Note: the PDK is modified. The flow below ran on IHP SG13G2 with a modified .lib file, in which the cells' delays, pin capacitances and power were randomly rescaled. The results are therefore not those of the original IHP SG13G2. The other PDK files (.lef, .gds, wire RC) are unchanged.

--- config.mk ---
export PLATFORM = ihp-sg13g2
export DESIGN_NAME = sop_vector_driver
export DESIGN_NICKNAME = d
export VERILOG_FILES = /design/src/rtl/sop_vector_driver.sv
export SDC_FILE = /design/constraint.sdc
export NUM_CORES = 1
export LEC_CHECK = 0
export BUFFER_PORTS_ARGS = -buffer_cell sg13g2_buf_2
export CAP_MARGIN = 0
export CELL_PAD_IN_SITES_DETAIL_PLACEMENT = 0
export CELL_PAD_IN_SITES_GLOBAL_PLACEMENT = 2
export CORE_UTILIZATION = 30
export DETAILED_ROUTE_END_ITERATION = 6
export LIB_FILES = /design/modified/sg13g2_stdcell_typ_1p20V_25C.lib
export PLACE_DENSITY_LB_ADDON = 0.1
export SETUP_SLACK_MARGIN = 0.3
export SYNTH_ARGS = -nofsm -noshare
export SYNTH_HDL_FRONTEND = slang
export SYNTH_SLANG_ARGS = --single-unit
--- constraint.sdc ---
create_clock -name clk -period 4.1 [get_ports clk]
set_clock_uncertainty 0.2 [all_clocks]
set_input_delay 0.82 -clock clk [delete_from_list [all_inputs] [get_ports clk]]
set_output_delay 0.82 -clock clk [all_outputs]
set_load 0.01 [all_outputs]
--- src/rtl/sop_vector_driver.sv ---
// Purpose : exhaustive 32-vector sweep of a 5-input SOP function; checks S_OR3 against EXP_MASK.
// Latency : each vector is held SETTLE+1 cycles; a full sweep keeps busy high 32*(SETTLE+1) cycles.
// Backpr. : none; start is ignored while busy, abort ends a running sweep and invalidates results.
//
// Ports:
//   clk, rst_n            clock (rising edge), asynchronous active-low reset
//   start, abort          sweep control pulses
//   S_OR3                 response of the function under test (sampled only in SAMPLE)
//   X,Y,Z,K,M             registered stimulus = current vector index (X is the MSB), 0 when idle
//   busy, done, pass      sweep status; pass is meaningful only while done is high
//   err_cnt               mismatching vectors in the last sweep (0..32)
//   first_err_idx/_valid  index of the first mismatch and whether one was seen
//   captured              raw sampled responses, bit i = vector i
module sop_vector_driver #(
   parameter int unsigned SETTLE   = 1,
   parameter logic [31:0] EXP_MASK = 32'h0AAE8D5D
) (
   input  logic        clk,
   input  logic        rst_n,
   input  logic        start,
   input  logic        abort,
   input  logic        S_OR3,
   output logic        X,
   output logic        Y,
   output logic        Z,
   output logic        K,
   output logic        M,
   output logic        busy,
   output logic        done,
   output logic        pass,
   output logic [5:0]  err_cnt,
   output logic [4:0]  first_err_idx,
   output logic        first_err_valid,
   output logic [31:0] captured
);

   typedef enum logic [1:0] {
      ST_IDLE   = 2'd0,
      ST_HOLD   = 2'd1,
      ST_SAMPLE = 2'd2,
      ST_DONE   = 2'd3
   } state_t;

   // Last value of the settle counter before sampling. With SETTLE = 0 the HOLD
   // state is skipped entirely so that every vector still takes exactly one cycle.
   localparam logic [3:0] SETTLE_LAST = (SETTLE == 0) ? 4'd0 : 4'(SETTLE - 1);
   localparam state_t     VEC_ENTRY   = (SETTLE == 0) ? ST_SAMPLE : ST_HOLD;
   localparam logic [5:0] ERR_MAX     = 6'd32;

   state_t      state_q, state_d;
   logic [4:0]  idx_q, idx_d;
   logic [3:0]  cnt_q, cnt_d;
   logic        done_q, done_d;
   logic        pass_q, pass_d;
   logic [5:0]  err_q, err_d;
   logic [4:0]  fidx_q, fidx_d;
   logic        fvld_q, fvld_d;
   logic [31:0] cap_q, cap_d;

   logic        mismatch;
   logic [5:0]  err_nxt;

   // ------------------------------------------------------------------
   // Next-state and result logic
   // ------------------------------------------------------------------
   always_comb begin
      state_d  = state_q;
      idx_d    = idx_q;
      cnt_d    = cnt_q;
      done_d   = done_q;
      pass_d   = pass_q;
      err_d    = err_q;
      fidx_d   = fidx_q;
      fvld_d   = fvld_q;
      cap_d    = cap_q;
      mismatch = 1'b0;
      err_nxt  = err_q;

      case (state_q)
         ST_IDLE, ST_DONE: begin
            // abort has no meaning outside a sweep, so start always wins here.
            if (start) begin
               state_d = VEC_ENTRY;
               idx_d   = 5'd0;
               cnt_d   = 4'd0;
               done_d  = 1'b0;
               pass_d  = 1'b0;
               err_d   = 6'd0;
               fidx_d  = 5'd0;
               fvld_d  = 1'b0;
               cap_d   = 32'd0;
            end
         end

         ST_HOLD: begin
            if (abort) begin
               state_d = ST_IDLE;
               idx_d   = 5'd0;
               cnt_d   = 4'd0;
               done_d  = 1'b0;
               pass_d  = 1'b0;
            end else if (cnt_q == SETTLE_LAST) begin
               cnt_d   = 4'd0;
               state_d = ST_SAMPLE;
            end else begin
               cnt_d   = cnt_q + 4'd1;
            end
         end

         ST_SAMPLE: begin
            if (abort) begin
               // Partial err_cnt/captured stay visible but done/pass say they are invalid.
               state_d = ST_IDLE;
               idx_d   = 5'd0;
               cnt_d   = 4'd0;
               done_d  = 1'b0;
               pass_d  = 1'b0;
            end else begin
               cap_d[idx_q] = S_OR3;
               mismatch     = (S_OR3 != EXP_MASK[idx_q]);
               if (mismatch && (err_q != ERR_MAX)) begin
                  err_nxt = err_q + 6'd1;
               end
               err_d = err_nxt;
               if (mismatch && !fvld_q) begin
                  fvld_d = 1'b1;
                  fidx_d = idx_q;
               end
               // Exit on the last vector before incrementing so the index never wraps.
               if (idx_q == 5'd31) begin
                  state_d = ST_DONE;
                  idx_d   = 5'd0;
                  done_d  = 1'b1;
                  pass_d  = (err_nxt == 6'd0);
               end else begin
                  idx_d   = idx_q + 5'd1;
                  state_d = VEC_ENTRY;
               end
            end
         end

         default: begin
            state_d = ST_IDLE;
            idx_d   = 5'd0;
            cnt_d   = 4'd0;
         end
      endcase
   end

   // ------------------------------------------------------------------
   // State registers
   // ------------------------------------------------------------------
   always_ff @(posedge clk or negedge rst_n) begin
      if (!rst_n) begin
         state_q <= ST_IDLE;
         idx_q   <= 5'd0;
         cnt_q   <= 4'd0;
         done_q  <= 1'b0;
         pass_q  <= 1'b0;
         err_q   <= 6'd0;
         fidx_q  <= 5'd0;
         fvld_q  <= 1'b0;
         cap_q   <= 32'd0;
      end else begin
         state_q <= state_d;
         idx_q   <= idx_d;
         cnt_q   <= cnt_d;
         done_q  <= done_d;
         pass_q  <= pass_d;
         err_q   <= err_d;
         fidx_q  <= fidx_d;
         fvld_q  <= fvld_d;
         cap_q   <= cap_d;
      end
   end

   // ------------------------------------------------------------------
   // Outputs: all come straight from flops (busy is a decode of state_q).
   // idx_q is forced to 0 outside a sweep, so the stimulus rests at 0.
   // ------------------------------------------------------------------
   assign X               = idx_q[4];
   assign Y               = idx_q[3];
   assign Z               = idx_q[2];
   assign K               = idx_q[1];
   assign M               = idx_q[0];
   assign busy            = (state_q == ST_HOLD) || (state_q == ST_SAMPLE);
   assign done            = done_q;
   assign pass            = pass_q;
   assign err_cnt         = err_q;
   assign first_err_idx   = fidx_q;
   assign first_err_valid = fvld_q;
   assign captured        = cap_q;

endmodule

--- ihp-sg13g2_excerpts/config.mk ---
# From ihp-sg13g2/config.mk (excerpt)
# The design's config.mk overrides what is set with ?=.
export DONT_USE_CELLS += \
sg13g2_lgcp_1 \
sg13g2_sighold \
sg13g2_slgcp_1 \
sg13g2_dfrbp_2
export IO_PLACER_V ?= Metal2
export IO_PLACER_H ?= Metal3
export CORE_MARGIN ?= 17.5
export PLACE_DENSITY ?= 0.65
export MIN_ROUTING_LAYER    ?= Metal2
export MAX_ROUTING_LAYER    ?= Metal5
--- ihp-sg13g2_excerpts/tech.lef ---
# From ihp-sg13g2/lef/sg13g2_tech.lef (excerpt)
LAYER Metal1
  TYPE ROUTING ;
  DIRECTION HORIZONTAL ;
  PITCH 0.42 ;
  WIDTH 0.16 ;
END Metal1
LAYER Metal2
  TYPE ROUTING ;
  DIRECTION VERTICAL ;
  PITCH 0.48 ;
  WIDTH 0.20 ;
END Metal2
LAYER Metal3
  TYPE ROUTING ;
  DIRECTION HORIZONTAL ;
  PITCH 0.42 ;
  WIDTH 0.20 ;
END Metal3
LAYER Metal4
  TYPE ROUTING ;
  DIRECTION VERTICAL ;
  PITCH 0.48 ;
  WIDTH 0.20 ;
END Metal4
LAYER Metal5
  TYPE ROUTING ;
  DIRECTION HORIZONTAL ;
  PITCH 0.42 ;
  WIDTH 0.20 ;
END Metal5
# From ihp-sg13g2/lef/sg13g2_stdcell.lef (excerpt)
SITE CoreSite
  CLASS CORE ;
  SIZE 0.48 BY 3.78 ;
END CoreSite
--- ihp-sg13g2_excerpts/setRC.tcl ---
# From ihp-sg13g2/setRC.tcl (excerpt)
# Resistance in kohm and capacitance in pF, per um of wire. Final timing uses extracted values instead.
set_layer_rc -layer Metal2 -resistance 2.53519E-03 -capacitance 1.69121E-04
set_layer_rc -layer Metal3 -resistance 1.54329E-03 -capacitance 1.82832E-04
set_layer_rc -layer Metal4 -resistance 6.31424E-04 -capacitance 1.66454E-04
set_layer_rc -layer Metal5 -resistance 6.84051E-04 -capacitance 8.57431E-05
set_wire_rc -signal -resistance 2.07259E-03 -capacitance 1.73072E-04
set_wire_rc -clock -resistance 2.48603E-03 -capacitance 1.44812E-04
--- ihp-sg13g2_excerpts/modified/cells.lib ---
/* modified .lib (not the original values) */
/* Excerpt of the modified library that the flow read. It holds, for a selection of cell families,
   the type with the most instances after synthesis of run 1. It also covers part of the worst setup
   path after synthesis of run 1. Delay tables are given for some arcs of that path, cut to the rows
   and columns near its slews and loads. Where several tables fit an arc's edges, the slowest sets
   its delay; tables that set no delay on this path are left out. The other tables are samples, cut
   to their first index points. Other cells, attributes and tables are omitted. */
/* /design/modified/sg13g2_stdcell_typ_1p20V_25C.lib (modified) */
library (sg13g2_stdcell_typ_1p20V_25C) {
  delay_model : table_lookup;
  capacitive_load_unit (1,pf);
  leakage_power_unit : "1pW";
  time_unit : "1ns";
  voltage_unit : "1V";
  nom_voltage : 1.2;
  power_lut_template (POWER_7x7ds1) {
    variable_1 : input_transition_time;
    variable_2 : total_output_net_capacitance;
  }
  lu_table_template (TIMING_DELAY_7x7ds1) {
    variable_1 : input_net_transition;
    variable_2 : total_output_net_capacitance;
  }
  power_lut_template (passive_POWER_7x1ds1) {
    variable_1 : input_transition_time;
  }
  cell (sg13g2_a21o_1) {
    area : 12.7008;
    pin (X) {
      direction : "output";
      function : "((A1*A2)+B1)";
      timing () {
        related_pin : "B1";
        timing_sense : positive_unate;
        timing_type : combinational;
        when : "(A1 * !A2)";
        cell_fall (TIMING_DELAY_7x7ds1) {
          index_1 ("0.0186, 0.0966");
          index_2 ("0.001, 0.0234");
          values ( \
            "0.0955486, 0.164038", \
            "0.129903, 0.198787" \
          );
        }
      }
    }
    pin (A1) {
      direction : "input";
      capacitance : 0.00187513;
    }
    pin (A2) {
      direction : "input";
      capacitance : 0.00193706;
    }
    pin (B1) {
      direction : "input";
      capacitance : 0.00181582;
    }
  }
  cell (sg13g2_a21oi_1) {
    area : 9.072;
    cell_leakage_power : 177.439;
    pin (Y) {
      direction : "output";
      function : "!((A1*A2)+B1)";
      timing () {
        related_pin : "B1";
        timing_sense : negative_unate;
        timing_type : combinational;
        when : "(A1 * !A2)";
        cell_fall (TIMING_DELAY_7x7ds1) {
          index_1 ("0.174, 0.3294, 0.6408");
          index_2 ("0.001, 0.0234, 0.039");
          values ( \
            "0.0589809, 0.16432, 0.211244", \
            "0.0747974, 0.219161, 0.279263", \
            "0.0957156, 0.299566, 0.381568" \
          );
        }
      }
      internal_power () {
        related_pin : "B1";
        rise_power (POWER_7x7ds1) {
          index_1 ("0.0186, 0.0966");
          index_2 ("0.001, 0.0234");
          values ( \
            "0.0024914, 0.00298849", \
            "0.00242536, 0.00271201" \
          );
        }
      }
    }
    pin (A1) {
      direction : "input";
      capacitance : 0.0020796;
    }
    pin (A2) {
      direction : "input";
      capacitance : 0.00210415;
    }
    pin (B1) {
      direction : "input";
      capacitance : 0.00198602;
    }
  }
  cell (sg13g2_a22oi_1) {
    area : 10.8486;
    pin (Y) {
      direction : "output";
      function : "!((A1*A2)+(B1*B2))";
      timing () {
        related_pin : "A2";
        timing_sense : negative_unate;
        timing_type : combinational;
        when : "(A1 * B1)";
        cell_rise (TIMING_DELAY_7x7ds1) {
          index_1 ("0.0186, 0.0966, 0.174");
          index_2 ("0.001, 0.0234, 0.039");
          values ( \
            "0.0650749, 0.2037, 0.298541", \
            "0.0969234, 0.239508, 0.334935", \
            "0.116861, 0.269566, 0.365701" \
          );
        }
      }
    }
    pin (A1) {
      direction : "input";
      capacitance : 0.00214149;
    }
    pin (A2) {
      direction : "input";
      capacitance : 0.00213603;
    }
    pin (B1) {
      direction : "input";
      capacitance : 0.00209613;
    }
    pin (B2) {
      direction : "input";
      capacitance : 0.00208062;
    }
  }
  cell (sg13g2_and2_1) {
    area : 9.072;
    cell_leakage_power : 246.322;
    pin (X) {
      direction : "output";
      function : "(A*B)";
      timing () {
        related_pin : "A";
        timing_sense : positive_unate;
        timing_type : combinational;
        cell_rise (TIMING_DELAY_7x7ds1) {
          index_1 ("0.0186, 0.0966, 0.174");
          index_2 ("0.001, 0.0234");
          values ( \
            "0.104087, 0.212079", \
            "0.154625, 0.264145", \
            "0.187789, 0.298606" \
          );
        }
      }
    }
    pin (A) {
      direction : "input";
      capacitance : 0.00216118;
    }
    pin (B) {
      direction : "input";
      capacitance : 0.0021557;
    }
  }
  cell (sg13g2_buf_1) {
    area : 7.2576;
    cell_leakage_power : 113.627;
    pin (X) {
      direction : "output";
      function : "A";
      timing () {
        related_pin : "A";
        timing_sense : positive_unate;
        timing_type : combinational;
        cell_rise (TIMING_DELAY_7x7ds1) {
          index_1 ("0.0186, 0.0966, 0.174");
          index_2 ("0.001, 0.0234, 0.039");
          values ( \
            "0.0730603, 0.169513, 0.23357", \
            "0.121972, 0.219365, 0.283526", \
            "0.152568, 0.251045, 0.315084" \
          );
        }
      }
    }
    pin (A) {
      direction : "input";
      capacitance : 0.00199178;
    }
  }
  cell (sg13g2_dfrbpq_1) {
    area : 48.9888;
    cell_leakage_power : 883.193;
    pin (Q) {
      direction : "output";
      function : "IQ";
      timing () {
        related_pin : "CLK";
        timing_sense : non_unate;
        timing_type : rising_edge;
        cell_rise (TIMING_DELAY_7x7ds1) {
          index_1 ("0.0186, 0.0966");
          index_2 ("0.001, 0.0234");
          values ( \
            "0.214147, 0.303532", \
            "0.26562, 0.355792" \
          );
        }
      }
    }
    pin (CLK) {
      direction : "input";
      capacitance : 0.00246502;
      internal_power () {
        rise_power (passive_POWER_7x1ds1) {
          index_1 ("0.0186, 0.0966");
          values ( \
            "0.0169016, 0.0163106" \
          );
        }
      }
    }
    pin (D) {
      direction : "input";
      capacitance : 0.00126346;
    }
    pin (RESET_B) {
      direction : "input";
      capacitance : 0.00452713;
    }
    ff (IQ,IQN) {
      clear : "RESET_B'";
      clocked_on : "CLK";
      next_state : "D";
    }
  }
  cell (sg13g2_inv_1) {
    area : 5.4432;
    cell_leakage_power : 127.896;
    pin (Y) {
      direction : "output";
      function : "!(A)";
      timing () {
        related_pin : "A";
        timing_sense : negative_unate;
        timing_type : combinational;
        cell_rise (TIMING_DELAY_7x7ds1) {
          index_1 ("0.0186, 0.0966, 0.174");
          index_2 ("0.001, 0.0234, 0.039");
          values ( \
            "0.0201534, 0.083199, 0.125574", \
            "0.0390367, 0.124831, 0.168895", \
            "0.0484701, 0.157809, 0.207012" \
          );
        }
      }
    }
    pin (A) {
      direction : "input";
      capacitance : 0.00194987;
    }
  }
  cell (sg13g2_mux2_1) {
    area : 18.144;
    cell_leakage_power : 381.825;
    pin (X) {
      direction : "output";
      function : "(!S*A0)+(S*A1)";
      timing () {
        related_pin : "A0";
        timing_sense : positive_unate;
        timing_type : combinational;
        cell_rise (TIMING_DELAY_7x7ds1) {
          index_1 ("0.0186, 0.0966, 0.174");
          index_2 ("0.001, 0.0234, 0.039");
          values ( \
            "0.118199, 0.223855, 0.290267", \
            "0.171331, 0.277485, 0.344041", \
            "0.207488, 0.314977, 0.381748" \
          );
        }
      }
    }
    pin (A0) {
      direction : "input";
      capacitance : 0.00247469;
    }
    pin (A1) {
      direction : "input";
      capacitance : 0.0025673;
    }
    pin (S) {
      direction : "input";
      capacitance : 0.00449478;
    }
  }
  cell (sg13g2_nand2_1) {
    area : 7.2576;
    cell_leakage_power : 121.056;
    pin (Y) {
      direction : "output";
      function : "!(A*B)";
      timing () {
        related_pin : "A";
        timing_sense : negative_unate;
        timing_type : combinational;
        cell_rise (TIMING_DELAY_7x7ds1) {
          index_1 ("0.0186, 0.0966");
          index_2 ("0.001, 0.0234");
          values ( \
            "0.0349857, 0.133765", \
            "0.0673066, 0.19945" \
          );
        }
      }
    }
    pin (A) {
      direction : "input";
      capacitance : 0.00277049;
    }
    pin (B) {
      direction : "input";
      capacitance : 0.002859;
    }
  }
  cell (sg13g2_nor2_1) {
    area : 7.2576;
    cell_leakage_power : 83.7527;
    pin (Y) {
      direction : "output";
      function : "!(A+B)";
      timing () {
        related_pin : "B";
        timing_sense : negative_unate;
        timing_type : combinational;
        cell_fall (TIMING_DELAY_7x7ds1) {
          index_1 ("0.0186, 0.0966, 0.174");
          index_2 ("0.001, 0.0234, 0.039");
          values ( \
            "0.0193061, 0.0648917, 0.0952257", \
            "0.0380129, 0.105407, 0.138328", \
            "0.0479984, 0.135658, 0.174405" \
          );
        }
      }
    }
    pin (A) {
      direction : "input";
      capacitance : 0.00270621;
    }
    pin (B) {
      direction : "input";
      capacitance : 0.00259796;
    }
  }
  cell (sg13g2_o21ai_1) {
    area : 9.072;
    cell_leakage_power : 187.427;
    pin (Y) {
      direction : "output";
      function : "!((A1+A2)*B1)";
      timing () {
        related_pin : "A2";
        timing_sense : negative_unate;
        timing_type : combinational;
        cell_rise (TIMING_DELAY_7x7ds1) {
          index_1 ("0.0966, 0.174");
          index_2 ("0.001, 0.0234");
          values ( \
            "0.120419, 0.345229", \
            "0.148703, 0.392909" \
          );
        }
      }
      internal_power () {
        related_pin : "B1";
        rise_power (POWER_7x7ds1) {
          index_1 ("0.0186, 0.0966, 0.174");
          index_2 ("0.001, 0.0234, 0.039");
          values ( \
            "0.00165709, 0.00215961, 0.00215215", \
            "0.00150703, 0.00192866, 0.00196679", \
            "0.00165211, 0.00178712, 0.00192054" \
          );
        }
      }
    }
    pin (A1) {
      direction : "input";
      capacitance : 0.0028321;
    }
    pin (A2) {
      direction : "input";
      capacitance : 0.0028061;
    }
    pin (B1) {
      direction : "input";
      capacitance : 0.00269609;
    }
  }
  cell (sg13g2_or2_2) {
    area : 10.8864;
    cell_leakage_power : 243.773;
    pin (X) {
      direction : "output";
      function : "(A+B)";
      timing () {
        related_pin : "A";
        timing_sense : positive_unate;
        timing_type : combinational;
        cell_rise (TIMING_DELAY_7x7ds1) {
          index_1 ("0.0186, 0.0966");
          index_2 ("0.001, 0.0468, 0.078");
          values ( \
            "0.0719036, 0.149242, 0.196388", \
            "0.116772, 0.19494, 0.242068" \
          );
        }
      }
    }
    pin (A) {
      direction : "input";
      capacitance : 0.00240697;
    }
    pin (B) {
      direction : "input";
      capacitance : 0.00223796;
    }
  }
  cell (sg13g2_xor2_1) {
    area : 14.5152;
    cell_leakage_power : 231.021;
    pin (X) {
      direction : "output";
      function : "(A^B)";
      timing () {
        related_pin : "A";
        timing_sense : non_unate;
        timing_type : combinational;
        cell_rise (TIMING_DELAY_7x7ds1) {
          index_1 ("0.0186, 0.0966, 0.174");
          index_2 ("0.001, 0.0234, 0.039");
          values ( \
            "0.0534408, 0.173507, 0.25574", \
            "0.079479, 0.203628, 0.286129", \
            "0.0954135, 0.228983, 0.312175" \
          );
        }
      }
    }
    pin (A) {
      direction : "input";
      capacitance : 0.00436641;
    }
    pin (B) {
      direction : "input";
      capacitance : 0.00390306;
    }
  }
}
Results with the modified .lib:
Use of the excerpt's cells after synthesis of run 1
- cells by type (cell ; number ; area of all instances (sq um)):
    o21ai_1 ; 89 ; 807.4
    dfrbpq_1 ; 57 ; 2792.4
    a21oi_1 ; 43 ; 390.1
    buf_1 ; 16 ; 116.1
    nand2_1 ; 16 ; 116.1
    inv_1 ; 16 ; 87.1
    nor2_1 ; 15 ; 108.9
    and2_1 ; 10 ; 90.7
    a22oi_1 ; 7 ; 75.9
    xor2_1 ; 4 ; 58.1
    a21o_1 ; 3 ; 38.1
    or2_2 ; 2 ; 21.8
    mux2_1 ; 1 ; 18.1
    types not in the excerpt (18) ; 61 ; 700.4
    total ; 340 ; 5421.2

Worst setup path after synthesis of run 1, arc by arc
OpenSTA, ideal clock, no wires.
- path kind: in2reg
- input arrival: 0.8200 ns
- arcs (cell ; timing arc ; transitions ; input slew (ns) ; fanout ; load capacitance (pF) ; arc delay (ns) ; arrival at the output (ns)):
    nor2_1 ; B->Y ; rise->fall ; 0.0000 ; 3 ; 0.0064 ; 0.0246 ; 0.8446
    a21o_1 ; B1->X ; fall->fall ; 0.0308 ; 1 ; 0.0021 ; 0.1043 ; 0.9489
    a22oi_1 ; A2->Y ; fall->rise ; 0.0271 ; 1 ; 0.0020 ; 0.0749 ; 1.0238
    buf_1 ; A->X ; rise->rise ; 0.0636 ; 4 ; 0.0081 ; 0.1319 ; 1.1556
    buf_1 ; A->X ; rise->rise ; 0.0651 ; 10 ; 0.0280 ; 0.2180 ; 1.3737
    a21oi_1 ; B1->Y ; rise->fall ; 0.1798 ; 5 ; 0.0132 ; 0.1180 ; 1.4916
    o21ai_1 ; A2->Y ; fall->rise ; 0.1140 ; 1 ; 0.0012 ; 0.1294 ; 1.6210
- arrival: 1.6210 ns
- data required time: 3.7109 ns
- setup slack: 2.0899 ns

Results with the modified .lib:
==> impl_results.md, run 1 <==
* Status: complete, but fails checks
* Failing checks: max-fanout violations
* WL Metal3 at 5.51 mm
* Avg WL per Cell at 29.0 um
* Worst hold margin at 203 ps
* CTS tree: built
* Die Area at 28700 um2
* Largest net degree at the start of global routing at 17
* Fin. max-slew vios at 0
* Switching Share at 0.173
* Final ANT Viol Nets at 0
* Critical path type: reg -> reg
* Main synth FF type: dfrbpq_1
* Setup Slack @ Placement at 1450 ps
* Max_slew headroom at 0.698
* Ant. Diodes at 0
* Final Setup Violations at 0
* Wire length on Metal2 at 6.81 mm
* Synth area leader: dfrbpq_1
* Initial antenna violation count at 0
* Busiest grt layer: Metal2
* Num CTS Buffers at 17
* Area contributors post-synth: dfrbpq_1 (52%), o21ai_1 (15%), a21oi_1 (7.2%)
* Metal3 global-route usage at 0.0970
* Max_cap viols at 0
* Unrepaired setup endpoints after global routing: false
* Synth Warn # at 1
* Critical-path maximum fanout at 8
* Worst Path Required at 4140 ps
* IO Pins at 57
* Dpl hpwl at 9.63 mm
* Vias per cell at 6.42
* Chip width at 169 um
* Mapped Area at 5420 um2
* Syn avg cell area at 15.9 um2
* Comb pwr share at 0.152
* Total core area at 17700 um2
* Power Dens Cells at 345 nW/um2
* Global Route Usage Sum at 0.0616
* Flop pwr share at 0.560
* Net Sw Power at 0.380 mW
* Commonest cells post-synth: o21ai_1 (89), dfrbpq_1 (57), a21oi_1 (43)
* Final core area utilization at 0.359
* Worst ir drop on vdd at 2.65 mV
* Max clock buf depth at 2
* Worst-Margin Slew at 757 ps
* # Taps at 0
* Routed vias at 2766
* Worst EP arrival at 2460 ps
* Metal4 Track Usage GR at 0
* DR WL Metal4 at 197 um
* Final hold vios at 0
* Synthesized instance count at 340
* Most frequent cell after synthesis: o21ai_1
* H-tree levels at 4
* Post-CTS sizing at 0
* CTS clk-pin slew, worst paths at 50 ps
* Layout cell share with drive strength beyond 1 at 0.202
* Yosys top cell area share at 0.515
* Effective utilization at floorplan at 0.306
* Tmin final at 2410 ps
* Total Power at 2.20 mW
* I/O Buffers at 56
* Vias in the first global route at 2880
* Critical Path Source Type: register
* Post-synthesis sequential area ratio at 0.515
* Max-fanout violation count at 1
* Worst Slack Setup Final at 1690 ps
* NumNets Final at 431
* Tcrit/Tclk final at 0.589
* Setup TNS Final at 0 ps
* Hold_buf cts at 0
* # Post-CTS Setup Buffers at 0
* Clock sinks at 57
* Leakage at 846 nW
* Die height at 169 um
* Clock share of power at 0.288
* Detailed Route Iter0 Violations at 119
* Pint at 1.82 mW
* Min-Delay Path Class: reg -> reg
* Post-synthesis cell type count at 31
* Drt total wl at 12.5 mm
* Crit. End Element: register
* Clk Latency, worst-skew pair at 480 ps
* Remaining Overflow, GRT at 0
* Drt pass-1 iters at 4
* Number of synthesized register bits at 57
* Gpl congestion at 0.477
* Cell row count at 35
* Max Freq at 414 MHz
* Syn Nets at 345
* GRT Metal2 Usage at 0.156
* Filler Cell Count at 1187
* Global-route wire length before repair at 19.5 mm
* Clk root buf: buf_4
* P&R area growth vs syn at 17.4%
* Drt drc at 0
-- cells in the final DEF (no fill, tap or decap), types with 4 or more instances in the layout --
cell type   n
and2_1     10
a22oi_1     7
dfrbpq_1   57
nand2b_1   10
buf_1      32
a21oi_1    43
nor2_1     15
o21ai_1    89
buf_2      65
buf_8      16
nand3_1     9
inv_1      16
xor2_1      4
nand4_1     7
nor2b_1    10
nor3_1      4
nand2_1    16
-- routing by layer --
layer / part of all wire / vias to the layer above
Metal3: 0.44 / 46
Metal2: 0.54 / 1302
Metal5: 0.00040 / -
Metal1: - / 1414
Metal4: 0.016 / 4
-- kinds of logic (layout without fill, tap and decap cells) --
logic type / after synthesis / in the layout / share of synthesized area
xor+xnor: 6 / 6 / 0.0161
buf+inv: 39 / 130 / 0.0659
simple gates: 95 / 95 / 0.158
mux: 1 / 1 / 0.00335
compound gates: 142 / 142 / 0.242
flops: 57 / 57 / 0.515
-- power groups by stage --
stage	sequential, mW	combinational [mW]	clock, mW
final	1.23	0.334	0.634
after CTS	1.23	0.337	0.645
after floorplan	1.25	0.212	0
after global routing	1.23	0.380	0.671
after global placement	1.25	0.340	0
after detailed placement	1.25	0.335	0
-- per-stage QoR --
stage / std cells / instance area, um2
floorplan: 340 / 5420
global placement: 407 / 5910
detailed placement: 407 / 5910
CTS: 431 / 6360
global route: 431 / 6360
finish: 431 / 6360
-- final cells by class --
class,count,area (um2),area share
Inverter,16,87.1,0.0137
Multi-Input combinational cell,244,2270,0.357
Sequential cell,57,2790,0.439
Timing Repair Buffer,90,758,0.119
Clock buffer,24,455,0.0716
-- worst paths after layout --
path,startpoint,to,slack [ps],depth (start not counted)
min,first_err_idx[4]$_DFFE_PN0P_,first_err_idx[4]$_DFFE_PN0P_,200,2
max in group asynchronous,rst_n,captured[23]$_DFFE_PN0P_,2320,4
max reg2reg,state_q[0]$_DFFE_PN0P_,captured[28]$_DFFE_PN0P_,1690,6
max,state_q[0]$_DFFE_PN0P_,captured[28]$_DFFE_PN0P_,1690,6
min in group asynchronous,rst_n,err_cnt[4]$_DFFE_PN0P_,450,1
min reg2reg,first_err_idx[4]$_DFFE_PN0P_,first_err_idx[4]$_DFFE_PN0P_,200,2
-- registers in the layout (all words and copies together) (netlist names) --
| signal | cells |
|---|---|
| first_err_idx | 5 |
| state_q | 2 |
| pass | 1 |
| first_err_valid | 1 |
| cnt_q | 4 |
| err_cnt | 6 |
| captured | 32 |
| idx_q | 5 |
| done | 1 |
-- critical path, cell delays in order, from the launching register on --
cell      delay [ps]
dfrbpq_1         290
buf_1            210
inv_1             70
nand2_1          240
nor2_2           150
nand3_1          690
o21ai_1          310
No activity file was read; power rests on OpenSTA's default activity.
==> run 2, diff against run 1 <==
- clock period: 4.1 -> 2.2 ns (I/O delays scaled with it)
Results with the modified .lib:
==> impl_results.md, run 2 (synthesis gave the netlist of run 1 again) <==
* Status: complete, but fails checks
* Failing checks: max-fanout violations
* Clock sinks at 57 (unchanged)
* Total Power at 4.27 mW (+94%)
* Detailed Route Iter0 Violations at 121 (+1.7%)
* Most frequent cells in the layout: o21ai_1 (89), buf_2 (74), dfrbpq_1 (50), a21oi_1 (43), buf_1 (37)
* CTS clk-pin slew, worst paths at 50 ps (about the same)
* Max Freq at 532 MHz (+28%)
* Final ANT Viol Nets at 0 (unchanged)
* Worst-Margin Slew at 395 ps (-362 ps)
* Fin. max-slew vios at 0 (unchanged)
* Filler Cell Count at 1186 (-0.084%)
* Vias in the first global route at 2869 (-0.38%)
* Num CTS Buffers at 17 (unchanged)
* Clk Latency, worst-skew pair at 500 ps (+20 ps)
* Power Dens Cells at 640 nW/um2 (+85%)
* Most common cell after layout, fill and taps aside: o21ai_1
* Drt drc at 0 (unchanged)
* CTS tree: built
* IO Pins at 57 (unchanged)
* Drt total wl at 13.1 mm (+4.8%)
* Leakage at 829 nW (-2.0%)
* # Taps at 0 (unchanged)
* I/O Buffers at 56 (unchanged)
* Die Area at 28700 um2 (unchanged)
* Tmin final at 1880 ps (-533 ps)
* Critical-path maximum fanout at 6 (-2)
* Hold_buf cts at 0 (unchanged)
* NumNets Final at 453 (+5.1%)
* Unrepaired setup endpoints after global routing: true
* P&R area growth vs syn at 23.1%
* Final core area utilization at 0.377 (+0.0173)
* Final Setup Violations at 0 (unchanged)
* Max-fanout violation count at 1 (unchanged)
* Cell row count at 35 (unchanged)
* Dpl hpwl at 9.67 mm (+0.50%)
* Drt pass-1 iters at 4 (unchanged)
* Setup TNS Final at 0 ps (unchanged)
* Chip width at 169 um (unchanged)
* Worst hold margin at 45.7 ps (-157 ps)
* Critical path type: reg -> reg
* Worst ir drop on vdd at 7.70 mV (+190%)
* Max FFs per register at 32 (unchanged)
* Worst EP arrival at 1990 ps (-470 ps)
* Critical Path Source Type: register
* Final hold vios at 0 (unchanged)
* Placed Cells at 421 (+3.4%)
* Max_slew headroom at 0.843 (+0.144)
* Die height at 169 um (unchanged)
* Worst Path Required at 2300 ps (-1840 ps)
* Final non-filler cell total at 453 (+5.1%)
* Max_cap viols at 0 (unchanged)
* Min-Delay Path Class: in -> reg
* Ant. Diodes at 0 (unchanged)
* H-tree levels at 4 (unchanged)
* Avg WL per Cell at 29.0 um (-0.33%)
* Global Route Usage Sum at 0.0637 (+0.00208)
* Routed vias at 2763 (-0.11%)
* Global-route wire length before repair at 19.9 mm (+2.0%)
* Max clock buf depth at 2 (unchanged)
* Gpl congestion at 0.486 (+1.9%)
* Initial antenna violation count at 0 (unchanged)
* Vias per cell at 6.10 (-5.0%)
* Total core area at 17700 um2 (unchanged)
* Remaining Overflow, GRT at 0 (unchanged)
* Clk root buf: buf_4
* Effective utilization at floorplan at 0.306 (unchanged)
* Largest net degree at the start of global routing at 17 (unchanged)
* Layout cell share with drive strength beyond 1 at 0.258 (+0.0564)
* Tcrit/Tclk final at 0.855 (+0.266)
* Crit. End Element: register
[run 2: cell types whose count changed in the layout (fill, tap and decap cells not counted), moves of 3 or more]
| cell | before | now |
|---|---|---|
| dfrbpq_1 | 57 | 50 |
| buf_1 | 32 | 37 |
| dfrbpq_2 | 0 | 7 |
| buf_4 | 1 | 4 |
| buf_8 | 16 | 21 |
| buf_2 | 65 | 74 |
[run 2: timing repair]
| action | in CTS | in global routing |
|---|---|---|
| setup endpoints to repair | 26 | 51 |
| pin swaps | 4 | 11 |
| setup buffers | 2 | 6 |
| resized for setup | 12 | 21 |
[run 2: per-stage QoR]
stage,worst slack [ps],area (um2)
2_1_floorplan,316,5430
3_3_place_gp,143,6050
3_5_place_dp,180,6050
4_1_cts,240,6560
5_1_grt,169,6670
6_report,319,6670
[run 2: power breakdown]
part           total [mW]  switching, mW  internal (mW)
Sequential           2.30         0.0366           2.26
Clock                1.19          0.299          0.892
Combinational       0.778          0.402          0.377
Total                4.27          0.737           3.53
[run 2: layer usage]
| layer | routed length [um] | vias up | GRT usage |
|---|---|---|---|
| Metal5 | 0 | - | 0 |
| Metal4 | 117 | 0 | 0 |
| Metal3 | 5680 | 29 | 0.0979 |
| Metal2 | 7320 | 1265 | 0.164 |
| Metal1 | - | 1469 | - |
[run 2: worst paths after layout]
kind,start,endpoint,slack (ps),depth (start not counted)
worst min register to register,first_err_idx[4]$_DFFE_PN0P_,first_err_idx[4]$_DFFE_PN0P_,200,2
worst max-delay path,idx_q[3]$_DFFE_PN0P_,err_cnt[0]$_DFFE_PN0P_,320,7
max in group asynchronous,rst_n,err_cnt[1]$_DFFE_PN0P_,1110,2
min in group asynchronous,rst_n,pass$_DFFE_PN0P_,300,2
worst max register to register,idx_q[3]$_DFFE_PN0P_,err_cnt[0]$_DFFE_PN0P_,320,7
worst min-delay path,abort,state_q[0]$_DFFE_PN0P_,50,2
[run 2: final cells by class]
type,count,area (um2),share of cell area
flip-flops and latches,57,2810,0.420
clock buffers,24,455,0.0683
multi-input cells,244,2290,0.343
repair buffers,112,1040,0.156
inverters,16,87.1,0.0131
[run 2: critical path, stage by stage (launching register included)]
cell and delay [ps]:
dfrbpq_2 290, nand2_2 110, and2_1 170, o21ai_1 220, and2_2 310, buf_1 170
nand3_1 140, o21ai_1 80
==> run 3, diff against run 2 <==
- CTS_BUF_LIST: unset -> sg13g2_buf_8
- CTS_CLUSTER_SIZE: unset -> 6
- TNS_END_PERCENT: unset -> 50
Results with the modified .lib:
==> impl_results.md, run 3 (synthesis gave the netlist of run 1 again) <==
* Global Route Usage Sum at 0.0636 (-0.0000694)
* Cell row count at 35 (unchanged)
* Critical path type: reg -> reg
* Crit. End Element: register
* Clk root buf: buf_8
* Critical path origin: idx_q[3]$_DFFE_PN0P_
* H-tree levels at 4 (unchanged)
* Worst-Margin Slew at 397 ps (+1.86 ps)
* Routed vias at 2744 (-0.69%)
* Worst Path Required at 2150 ps (-150 ps)
* CTS clk-pin slew, worst paths at 40 ps (about the same)
* Setup TNS Final at 0 ps (unchanged)
* Hold EP: first_err_idx[4]$_DFFE_PN0P_
* Worst Hold Depth at 2 (unchanged)
* Drt pass-1 iters at 4 (unchanged)
* Multi-input combinational cell area at 2280 um2 (-0.24%)
* Chip width at 169 um (unchanged)
* Max FFs per register at 32 (unchanged)
* Clock sinks at 57 (unchanged)
* Clk Latency, worst-skew pair at 330 ps (-170 ps)
* Avg WL per Cell at 29.0 um (+0.28%)
* I/O Buffers at 56 (unchanged)
* Tcrit/Tclk final at 0.840 (-0.0153)
* Leakage at 835 nW (+0.68%)
* Num CTS Buffers at 17 (unchanged)
* Placed Cells at 421 (unchanged)
* Vias per cell at 6.11 (+0.20%)
* IO Pins at 57 (unchanged)
* Worst R2R End: err_cnt[0]$_DFFE_PN0P_
* Max_cap viols at 0 (unchanged)
* # Taps at 0 (unchanged)
* Max-fanout violation count at 1 (unchanged)
* Gpl congestion at 0.486 (unchanged)
* Total Power at 4.12 mW (-3.6%)
* R2r startpoint: idx_q[3]$_DFFE_PN0P_
* Most common cell after layout, fill and taps aside: o21ai_1
* Effective utilization at floorplan at 0.306 (unchanged)
* NumNets Final at 449 (-0.88%)
* Reg2reg path depth at 7 (unchanged)
* Global-route wire length before repair at 19.9 mm (-0.33%)
* Unrepaired setup endpoints after global routing: true
* Drt drc at 0 (unchanged)
* Drt total wl at 13.0 mm (-0.60%)
* Critical Path Source Type: register
* Min-Delay Path Class: reg -> reg
* Flop2flop setup slack at 350 ps (+30 ps)
* Most frequent cells in the layout: o21ai_1 (89), buf_2 (66), dfrbpq_1 (52), a21oi_1 (43), buf_1 (39)
* Min-delay src: first_err_idx[4]$_DFFE_PN0P_
* Fin. max-slew vios at 0 (unchanged)
* Worst ir drop on vdd at 6.54 mV (-15%)
* Max clock buf depth at 2 (unchanged)
* Hold_buf cts at 0 (unchanged)
* Critical-path maximum fanout at 6 (unchanged)
* Status: complete, but fails checks
* Worst EP arrival at 1800 ps (-190 ps)
* Filler Cell Count at 1190 (+0.34%)
* Max Freq at 541 MHz (+1.8%)
* Dpl hpwl at 9.67 mm (unchanged)
* Vias in the first global route at 2867 (-0.070%)
* P&R area growth vs syn at 20.9%
* Setup Slack @ Placement at 180 ps (unchanged)
* Ant. Diodes at 0 (unchanged)
* Final Setup Violations at 0 (unchanged)
* Layout cell share with drive strength beyond 1 at 0.225 (-0.0333)
* Largest net degree at the start of global routing at 17 (unchanged)
* Failing checks: max-fanout violations
* Final non-filler cell total at 449 (-0.88%)
* Worst hold margin at 197 ps (+152 ps)
* Die height at 169 um (unchanged)
* Final hold vios at 0 (unchanged)
* Initial antenna violation count at 0 (unchanged)
* Total core area at 17700 um2 (unchanged)
* Tmin final at 1850 ps (-33.7 ps)
* Detailed Route Iter0 Violations at 122 (+0.83%)
* Final ANT Viol Nets at 0 (unchanged)
* CTS tree: built
* Die Area at 28700 um2 (unchanged)
* Sequential cell area at 2800 um2 (-0.13%)
* Power Dens Cells at 629 nW/um2 (-1.8%)
* Worst Slack Setup Final at 352 ps (+33.7 ps)
* Max_slew headroom at 0.842 (about the same)
* Remaining Overflow, GRT at 0 (unchanged)
## run 3: stage by stage
stage,area [um2],util
after CTS,6500,0.367
after floorplan,5430,-
after global routing,6550,0.370
final,6550,0.370
after detailed placement,6050,0.341
after global placement,6050,0.341
## run 3: critical path, cell delays in order (launching register included)
cell and delay [ps]:
dfrbpq_2 290, nand2_2 110, and2_1 160, o21ai_1 220
and2_2 320, buf_2 170, nand3_1 130, o21ai_1 80
## run 3: where the power goes
group / internal [mW] / switching, mW
Sequential: 2.27 / 0.0331
Combinational: 0.305 / 0.397
Clock: 0.822 / 0.297
## run 3: how the worst max path moves through the flow
stage                                         endpoint  slack [ps]  depth (start not counted)
after global routing            err_cnt[0]$_DFFE_PN0P_         220                          7
after CTS                             pass$_DFFE_PN0P_         290                          7
after detailed placement  first_err_idx[3]$_DFFE_PN0P_         180                          6
final                           err_cnt[0]$_DFFE_PN0P_         350                          7
after floorplan                 err_cnt[5]$_DFFE_PN0P_         320                          8
after global placement    first_err_idx[2]$_DFFE_PN0P_         140                          6
## run 3: metal layers
layer / routed length, um / track usage
Metal3: 5640 / 0.0977
Metal4: 135 / 0
Metal2: 7260 / 0.164
Metal5: 0 / 0
## run 3: final cells by class
type	count	area share
inverter	16	0.0133
clock buffer	17	0.0612
clock inverter	7	0.00582
sequential	57	0.428
multi-input combinational	244	0.348
timing repair buffer	108	0.144
## run 3: repair_timing
action / CTS / global route
pin swaps: 1 / 10
setup buffers: 0 / 4
endpoints found under the setup margin: 22 / 41
gates resized for setup: 6 / 12
